## src/rtl/paint_pkg.sv

```systemverilog
// Shared definitions for the paint framebuffer writer: drain FSM states and
// framebuffer geometry constants.
package paint_pkg;

  localparam int FB_LOG2_DEF = 6;
  localparam int ADDR_W_DEF  = 2 * FB_LOG2_DEF;

  typedef enum logic [0:0] {
    IDLE  = 1'b0,
    ISSUE = 1'b1
  } drain_state_t;

  function automatic int addr_width(input int fb_log2);
    return 2 * fb_log2;
  endfunction

endpackage

```

## src/rtl/paint_req_fifo.sv

```systemverilog
// Synchronous request FIFO with a registered occupancy count; pointers wrap
// naturally because DEPTH is a power of two.
module paint_req_fifo
  import paint_pkg::*;
#(
  parameter  int DEPTH = 4,
  parameter  int WIDTH = ADDR_W_DEF + 8,
  localparam int PTR_W = $clog2(DEPTH),
  localparam int CNT_W = PTR_W + 1
) (
  input  logic             clk,
  input  logic             rst,
  input  logic             push,
  input  logic [WIDTH-1:0] wdata,
  input  logic             pop,
  output logic [WIDTH-1:0] rdata,
  output logic             full,
  output logic             empty,
  output logic [CNT_W-1:0] count
);

  logic [WIDTH-1:0] mem [DEPTH];
  logic [PTR_W-1:0] wr_ptr;
  logic [PTR_W-1:0] rd_ptr;
  logic             do_push;
  logic             do_pop;

  assign full    = (count == CNT_W'(DEPTH));
  assign empty   = (count == '0);
  // A simultaneous pop frees the slot the push is about to use.
  assign do_push = push && (!full || pop);
  assign do_pop  = pop && !empty;
  assign rdata   = mem[rd_ptr];

  always_ff @(posedge clk) begin
    if (do_push) mem[wr_ptr] <= wdata;
  end

  always_ff @(posedge clk or posedge rst) begin
    if (rst) begin
      wr_ptr <= '0;
      rd_ptr <= '0;
      count  <= '0;
    end else begin
      if (do_push) wr_ptr <= wr_ptr + PTR_W'(1);
      if (do_pop)  rd_ptr <= rd_ptr + PTR_W'(1);
      case ({do_push, do_pop})
        2'b10:   count <= count + CNT_W'(1);
        2'b01:   count <= count - CNT_W'(1);
        default: count <= count;
      endcase
    end
  end

endmodule

```

## src/rtl/paint_fb_writer.sv

```systemverilog
// Buffers paint requests, clips off-screen pixels and drains them into the
// framebuffer. Optional clip counter enabled by PAINT_FB_WRITER_CLIP_CNT_EN.
module paint_fb_writer
  import paint_pkg::*;
#(
  parameter int FIFO_DEPTH = 4,
  parameter int FB_LOG2    = FB_LOG2_DEF
) (
  input  logic                 clk,
  input  logic                 rst,
  input  logic                 paint,
  input  logic [7:0]           px_data,
  input  logic [8:0]           in_x,
  input  logic [8:0]           in_y,
  input  logic                 flush,
  input  logic                 mem_gnt,
  output logic                 mem_we,
  output logic [2*FB_LOG2-1:0] mem_addr,
  output logic [7:0]           mem_wdata,
  output logic                 ready,
  output logic                 writer_done
`ifdef PAINT_FB_WRITER_CLIP_CNT_EN
  ,
  output logic [7:0]           clip_cnt
`endif
);

  localparam int AW      = addr_width(FB_LOG2);
  localparam int ENTRY_W = AW + 8;
  localparam int CNT_W   = $clog2(FIFO_DEPTH) + 1;

  drain_state_t       state;
  drain_state_t       state_next;
  logic               clip;
  logic               accept;
  logic               push;
  logic               pop;
  logic [ENTRY_W-1:0] entry;
  logic [ENTRY_W-1:0] head;
  logic               full;
  logic               empty;
  logic [CNT_W-1:0]   count;
  logic               flush_pend;

  assign clip   = ((in_x >> FB_LOG2) != 9'd0) || ((in_y >> FB_LOG2) != 9'd0);
  assign ready  = !full;
  assign accept = paint && ready;
  assign push   = accept && !clip;
  assign entry  = {in_y[FB_LOG2-1:0], in_x[FB_LOG2-1:0], px_data};

  paint_req_fifo #(
    .DEPTH (FIFO_DEPTH),
    .WIDTH (ENTRY_W)
  ) u_fifo (
    .clk   (clk),
    .rst   (rst),
    .push  (push),
    .wdata (entry),
    .pop   (pop),
    .rdata (head),
    .full  (full),
    .empty (empty),
    .count (count)
  );

  always_ff @(posedge clk or posedge rst) begin
    if (rst) state <= IDLE;
    else     state <= state_next;
  end

  // Entering ISSUE on the accepting edge gives the one-cycle write latency.
  always_comb begin
    state_next = state;
    mem_we     = 1'b0;
    pop        = 1'b0;
    case (state)
      IDLE: begin
        if (!empty || push) state_next = ISSUE;
      end
      ISSUE: begin
        mem_we = 1'b1;
        if (mem_gnt) begin
          pop = 1'b1;
          if (count == CNT_W'(1) && !push) state_next = IDLE;
        end
      end
      default: state_next = IDLE;
    endcase
  end

  assign mem_addr  = mem_we ? head[ENTRY_W-1:8] : '0;
  assign mem_wdata = mem_we ? head[7:0] : 8'h00;

  assign writer_done = flush_pend && empty && (state == IDLE);

  always_ff @(posedge clk or posedge rst) begin
    if (rst)              flush_pend <= 1'b0;
    else if (writer_done) flush_pend <= 1'b0;
    else if (flush)       flush_pend <= 1'b1;
  end

`ifdef PAINT_FB_WRITER_CLIP_CNT_EN
  always_ff @(posedge clk or posedge rst) begin
    if (rst)                                     clip_cnt <= 8'd0;
    else if (accept && clip && clip_cnt != 8'hFF) clip_cnt <= clip_cnt + 8'd1;
  end
`endif

endmodule
```

## config.mk

```make
export PLATFORM = asap7
export DESIGN_NAME = paint_fb_writer
export DESIGN_NICKNAME = d
export VERILOG_FILES = /design/src/rtl/paint_pkg.sv /design/src/rtl/paint_req_fifo.sv /design/src/rtl/paint_fb_writer.sv
export SDC_FILE = /design/constraint.sdc
export NUM_CORES = 1
export LEC_CHECK = 0
export ABC_AREA = 1
export BUFFER_PORTS_ARGS = -buffer_cell BUFx4_ASAP7_75t_R
export CAP_MARGIN = 25
export CORE_MARGIN = 2.5
export CORE_UTILIZATION = 25
export CORNER = TC
export DETAILED_ROUTE_END_ITERATION = 12
export GPL_TIMING_DRIVEN = 0
export PLACE_DENSITY = 0.53
export RECOVER_POWER = 50
export SLEW_MARGIN = 20
export SYNTH_ARGS = -nofsm -noshare
export SYNTH_HDL_FRONTEND = slang
export SYNTH_HIERARCHICAL = 1
export SYNTH_MINIMUM_KEEP_SIZE = 0
export SYNTH_SLANG_ARGS = --single-unit
```

## constraint.sdc

```tcl
# times in ps, capacitances in fF
create_clock -name clk -period 397 [get_ports clk]
set_clock_uncertainty 15 [all_clocks]
set_input_delay 79.4 -clock clk [delete_from_list [all_inputs] [get_ports clk]]
set_output_delay 79.4 -clock clk [all_outputs]
set_load 2 [all_outputs]
```

* Word level (Yosys, flattened, before mapping)
Memories as Yosys holds them, arrays and structs flattened. Index checks and enable logic that the tools add are counted.
Word-level totals: memories kept 1, register bits after elaboration 9, input bits 31, logic and storage cells 48, memory bits (writable) 80, output and inout bits 23
Memories:
- u_fifo.mem | words 4, bits a word 20, read ports 1, clocked after Yosys merged registers in 0, write ports 1, RTL line paint_req_fifo.sv:22 | logic [WIDTH-1:0] mem [DEPTH];
Cells by class: eq/ne operators 4, reduce and logical (&&, ||, !) cells 19, multiplexer cells 14, add/subtract/negate cells 4, bitwise operators 1
Operator list (number):
- nonzero test 9 bit | 2
- 2-to-1 mux 12 bit | 1
- 2-to-1 mux 1 bit | 10
- 2-to-1 mux 8 bit | 1
- logical AND 1 bit | 7
- case mux 3 bit (2 select lines) | 1
- adder 2 x 1 -> 2 bit (second input constant) | 2
- logical NOT 1 bit | 4
- nonzero test 2 bit | 2
- adder 3 x 1 -> 3 bit (second input constant) | 1
- == test 3 x 1 -> 1 bit (second input constant) | 1
- == test 3 bit (second input constant) | 1
- logical NOT 3 bit | 1
- logical OR 1 bit | 3
- subtractor 3 x 1 -> 3 bit (second input constant) | 1
- == test 2 x 1 -> 1 bit (second input constant) | 1
- == test 2 bit (second input constant) | 1
- case mux 1 bit (2 select lines) | 1
- NOT 1 bit | 1

* Depth between registers and ports, before layout
depth in word-level cells 9, depth in mapped cells 13, depth with buffers taken out 12

* By module
The synthesis kept the hierarchy.
By module, submodules not included:
- paint_req_fifo | area each 57.853 µm², cells each 422, times used 1, seq. area each 25.982 µm²
- paint_fb_writer | area each 5.132 µm², cells each 48, times used 1, seq. area each 0.758 µm²

* Worst setup path after synthesis
No wires, ideal clock.
kind register -> register, from register u_fifo.count[0], to memory u_fifo/mem[1][0] (netlist name), setup time 17.2 ps, required time 364.8 ps, cell stages (with the launch flop) 13, setup slack 41.3 ps, period minus slack after synthesis 355.7 ps, data arrival time 323.5 ps, path buffers 1, cells stage by stage DFFASRHQNx1 -> NAND2x2 -> NOR2x2 -> INVx4 -> NAND2x2 -> NOR2x2 -> NAND2x2 -> INVx2 -> INVx1 -> AOI21x1 -> AND2x4 -> BUFx3 -> AO21x2
Between the ends: cells in the longest elaborated chain, start to end 7, elaborated cells on any way between the ends 8, classes of those cells 1 x eq/ne; 2 x mux; 5 x reduce/logical
Ends and longest elaborated chain:
- start, declared | RTL line paint_req_fifo.sv:19 | output logic [CNT_W-1:0] count
- start signal, assigned | RTL line paint_req_fifo.sv:48 | 2'b10: count <= count + CNT_W'(1);
- start signal, assigned | RTL line paint_req_fifo.sv:49 | 2'b01: count <= count - CNT_W'(1);
- start signal, assigned | RTL line paint_req_fifo.sv:50 | default: count <= count;
- == test 3 bit | RTL line paint_req_fifo.sv:28 | assign full = (count == CNT_W'(DEPTH));
- named net full | RTL line paint_fb_writer.sv:40 | logic full;
- logical NOT 1 bit | RTL line paint_fb_writer.sv:46 | assign ready = !full;
- named net ready | RTL line paint_fb_writer.sv:20 | output logic ready,
- logical AND 1 bit | RTL line paint_fb_writer.sv:47 | assign accept = paint && ready;
- logical AND 1 bit | RTL line paint_fb_writer.sv:48 | assign push = accept && !clip;
- named net push | RTL line paint_fb_writer.sv:36 | logic push;
- logical AND 1 bit | RTL line paint_req_fifo.sv:31 | assign do_push = push && (!full || pop);
- 2-to-1 mux 1 bit | RTL line paint_req_fifo.sv:36 | if (do_push) mem[wr_ptr] <= wdata;
- 2-to-1 mux 1 bit (not written as such) | RTL line paint_req_fifo.sv:36
- end, declared | RTL line paint_req_fifo.sv:22
The timed path passes the listed nets, and every way through them passes these cells.

* Worst setup path after layout
from register u_fifo.rd_ptr[0], to output port mem_wdata[4]
Between the ends: cells in the longest elaborated chain, start to end 2
Ends and longest elaborated chain:
- start, declared | RTL line paint_req_fifo.sv:24 | logic [PTR_W-1:0] rd_ptr;
- start signal, assigned | RTL line paint_req_fifo.sv:46 | if (do_pop) rd_ptr <= rd_ptr + PTR_W'(1);
- memory (4 x 20 bit)
- named net head[4] | RTL line paint_fb_writer.sv:39 | logic [ENTRY_W-1:0] head;
- 2-to-1 mux 8 bit | RTL line paint_fb_writer.sv:92 | assign mem_wdata = mem_we ? head[7:0] : 8'h00;
- end, declared | RTL line paint_fb_writer.sv:19 | output logic [7:0] mem_wdata,
The timed path passes the listed nets, and every way through them passes these cells.

==> results by group <==
Pwr
  – Leakage Power: about 70 nW
  – Power per Cell Area: roughly 14000 nW/um^2
  – Maximum vdd ir drop: about 0.0044 V

Floorplanning
  – Number of core rows: just under 60
  – Die span in y: around 21 um
  – Initial core utilization: between 20 and 30%
  – IO Pins: 54
  – Die ar.: between 400 and 500 um^2
  – Chip width: around 21 um
  – Floorplan Core Area: roughly 250 um^2

Synthesis
  – Netlist area before placement: between 60 and 70 um^2
  – Top FF cell, synth: DFFHQNx1_ASAP7_75t_R
  – Dominant cells by area after synthesis: DFFHQNx1_ASAP7_75t_R (37%), AO21x1_ASAP7_75t_R (14%), NOR2x1_ASAP7_75t_R (12%), AO21x2_ASAP7_75t_R (10%), DFFASRHQNx1_ASAP7_75t_R (5.4%)
  – Avg Synthesized Cell Area: between 0.1 and 0.15 um^2
  – Async SR Flop Fraction: between 10% and 20%
  – Yosys top cell by area: DFFHQNx1_ASAP7_75t_R
  – Area share of the leading cell type in the synthesized netlist: a little under two fifths
  – Seq cells post-synth: a little under 90
  – Synth Warn #: 33
  – Post-Synthesis Cells: between 400 and 500
  – Count of different cell masters after synthesis: 25
  – Sequential fraction of the synthesis area: a little over two fifths

Timing
  – Worst-case setup margin in the final layout: 13.1 ps
  – Fmax achieved: roughly 2.6 GHz
  – Slew headroom: 78.8%
  – Final-layout setup total negative slack: 0 ps
  – Min Tclk post-route: between 300 and 400 ps
  – Tcrit/Tclk final: 96.7%
  – Hold slack final: 17.9 ps
  – Hold Vio Cnt, Final: 0
  – Max Slew Vio Count: 0
  – Pin slew with the least headroom to its limit: roughly 68 ps
  – Unrepaired setup endpoints after global routing: true
  – Final setup vio count: 0

Final layout
  – Post-layout instance area: 74.8 um^2
  – Fill cell count: between 1000 and 1500
  – Register area: between 20 and 30 um^2
  – Relative area change from synthesis to final layout: 18.8%
  – Proportion of layout cells with a drive suffix above 1: approximately two fifths
  – Commonest non-fill, non-tap cells in the layout: AO21x1_ASAP7_75t_R (98), NOR2x1_ASAP7_75t_R (89), DFFHQNx1_ASAP7_75t_R (80), AO21x2_ASAP7_75t_R (63), BUFx4_ASAP7_75t_R (62)
  – Utilization after layout: between 30% and 40%
  – N_diodes: 0
  – Net total in the final layout: 580
  – Multi-input combinational cell area: around 31 um^2
  – Most common cell after layout, fill and taps aside: AO21x1_ASAP7_75t_R

Worst setup path
  – Sort of element at the start of the critical path: flop
  – Crit end category: output port
  – Crit path arrival time: between 200 and 300 ps
  – Slowest cell on the critical path: DFFASRHQNx1_ASAP7_75t_R
  – Worst flop-to-flop path startpoint: u_fifo/count[1]$_DFFE_PP0P_
  – Worst-path cell chain: INVx2 -> BUFx6f -> AO21x1 -> AO21x1 -> NAND2x1 -> AND2x2 -> BUFx4
  – Type of the worst setup path: flop to output port
  – Delay contributed by the slowest stage of the critical path: 71 ps
  – Worst flop-to-flop path endpoint: u_fifo/mem[2][15]$_DFFE_PP_
  – Setup slack, reg-to-reg: 16 ps
  – Cell seen most often among critical-path stages: AO21x1_ASAP7_75t_R
  – Register-to-Register Path Depth: 12
  – CP required: between 300 and 400 ps
  – Worst-path fanout max: 10

Routing
  – DR WL M3: a little under 700 um
  – Count of TritonRoute iterations in the first routing pass: 4
  – Total M4 wirelength after detailed routing: 146 um
  – DRC Markers: 0
  – M2 Wirelength: a little over 600 um
  – Antenna-violating nets left: 0
  – Total number of vias: about 4300
  – Via density per instance: between 6 and 7
  – Wire length per cell after detailed routing: ~2.2 um
  – Drt total wl: roughly 1.5 mm
  – DR iter-0 viols: 70

Hold path
  – Worst hold-check path type: primary input to async pin

GRT
  – M2 GRT Util: 9.06%
  – Pin count of the biggest net entering global routing: 16
  – Global routing M3 resource utilization: 7.89%
  – Overall global routing resource usage: under 10%
  – Total global routing overflow: 0
  – M4 Use GR: 2.08%
  – Wire length of the first global-routing pass: roughly 2.2 mm
  – GR peak layer: M2
  – Number of global-route vias before repair: 3992

Job
  – Max-capacitance violation count: 0

Status
  – Result of the run: finished clean

CTS
  – Worst skew pair latency: approximately 66 ps
  – Largest buffer count on any clock path: 2
  – CTS clock-pin slew for the worst setup and hold paths: 28 ps
  – Total number of clock tree sinks: 89
  – Total number of H-tree levels: 3
  – CTS root buffer: BUFx4_ASAP7_75t_R
  – Clock tree from TritonCTS: done
  – Total CTS buffers: 9

Place
  – Number of I/O port buffers: 53
  – Post-detailed-placement cell area: 72.1 um^2
  – Setup Slack @ Placement: approximately 8.0 ps
  – Routability-driven placement congestion ratio: 0.525
  – Detail Placement HPWL: around 1.1 mm
worst max-delay path, delay by kind of cell, from the launching register on:
family	cells	cell delay (ps)
flops	1	71
buf+inv	3	69
compound gates	2	48
simple gates	2	33
sequential cells by signal, indices dropped and copies added (netlist names):
name,flops
u_fifo/mem,80
flush_pend,1
u_fifo/rd_ptr,2
u_fifo/count,3
u_fifo/wr_ptr,2
state,1
worst max path at each step:
stage,slack (ps),endpoint,from
floorplan,41,u_fifo/mem[1][0]$_DFFE_PP_,u_fifo/count[0]$_DFFE_PP0P_
detailed placement,8,u_fifo/mem[1][1]$_DFFE_PP_,u_fifo/count[0]$_DFFE_PP0P_
CTS,1,mem_addr[0],u_fifo/rd_ptr[0]$_DFFE_PP0P_
global placement,10,u_fifo/mem[1][3]$_DFFE_PP_,u_fifo/count[0]$_DFFE_PP0P_
finish,13,mem_wdata[4],u_fifo/rd_ptr[0]$_DFFE_PP0P_
global route,-1,mem_wdata[1],u_fifo/rd_ptr[0]$_DFFE_PP0P_
area by class of cell:
type / instances / share of cell area, %
inverters: 19 / 1.21
clock buffers: 11 / 1.97
well taps: 116 / 4.52
multi-input cells: 330 / 41.5
plain buffers: 30 / 5.92
tie cells: 9 / 0.526
repair buffers: 61 / 8.11
flip-flops and latches: 89 / 35.7
clock inverters: 4 / 0.546
power by group:
group	switching, mW	internal [mW]
Combinational	0.251	0.310
Sequential	0.0254	0.308
Clock	0.0987	0.0768
Yosys cell counts (3+ instances only):
| master | count |
|---|---|
| AND2x2_ASAP7_75t_R | 24 |
| AND2x4_ASAP7_75t_R | 4 |
| AO21x1_ASAP7_75t_R | 98 |
| AO21x2_ASAP7_75t_R | 63 |
| AOI21x1_ASAP7_75t_R | 4 |
| BUFx12f_ASAP7_75t_R | 9 |
| BUFx2_ASAP7_75t_R | 12 |
| BUFx3_ASAP7_75t_R | 8 |
| DFFASRHQNx1_ASAP7_75t_R | 9 |
| DFFHQNx1_ASAP7_75t_R | 80 |
| INVx1_ASAP7_75t_R | 16 |
| NAND2x1_ASAP7_75t_R | 29 |
| NAND2x2_ASAP7_75t_R | 5 |
| NOR2x1_ASAP7_75t_R | 89 |
| NOR2x2_ASAP7_75t_R | 3 |
| XOR2x2_ASAP7_75t_R | 5 |
stage by stage:
stage / instances / total power [mW]
floorplan: 477 / 0.739
global placement: 646 / 0.891
detailed placement: 646 / 0.894
CTS: 663 / 1.07
global route: 669 / 1.12
finish: 669 / 1.07
per-layer routing:
metal | vias to the layer above | share of wire [%]
M3 | 215 | 46
M7 | - | 0
M5 | 0 | 4.1
M4 | 43 | 9.8
M2 | 2326 | 41
M6 | 0 | 0
M1 | 1684 | -
timing repair:
action / in CTS / in global routing
resized for setup: 4 / 13
hold endpoints to repair: 2 / 0
setup buffers: 1 / 6
pin swaps: 0 / 2
hold buffers: 1 / 0
setup endpoints to repair: 20 / 49
cells by family after synthesis:
kind of cell / after synthesis / share of synthesized area (%)
buf+inv: 49 / 7.96
compound gates: 167 / 24.9
xor+xnor: 5 / 1.27
flops: 89 / 42.5
other cells: 2 / 0.139
simple gates: 158 / 23.2
Power figures use the tool's default switching activity.
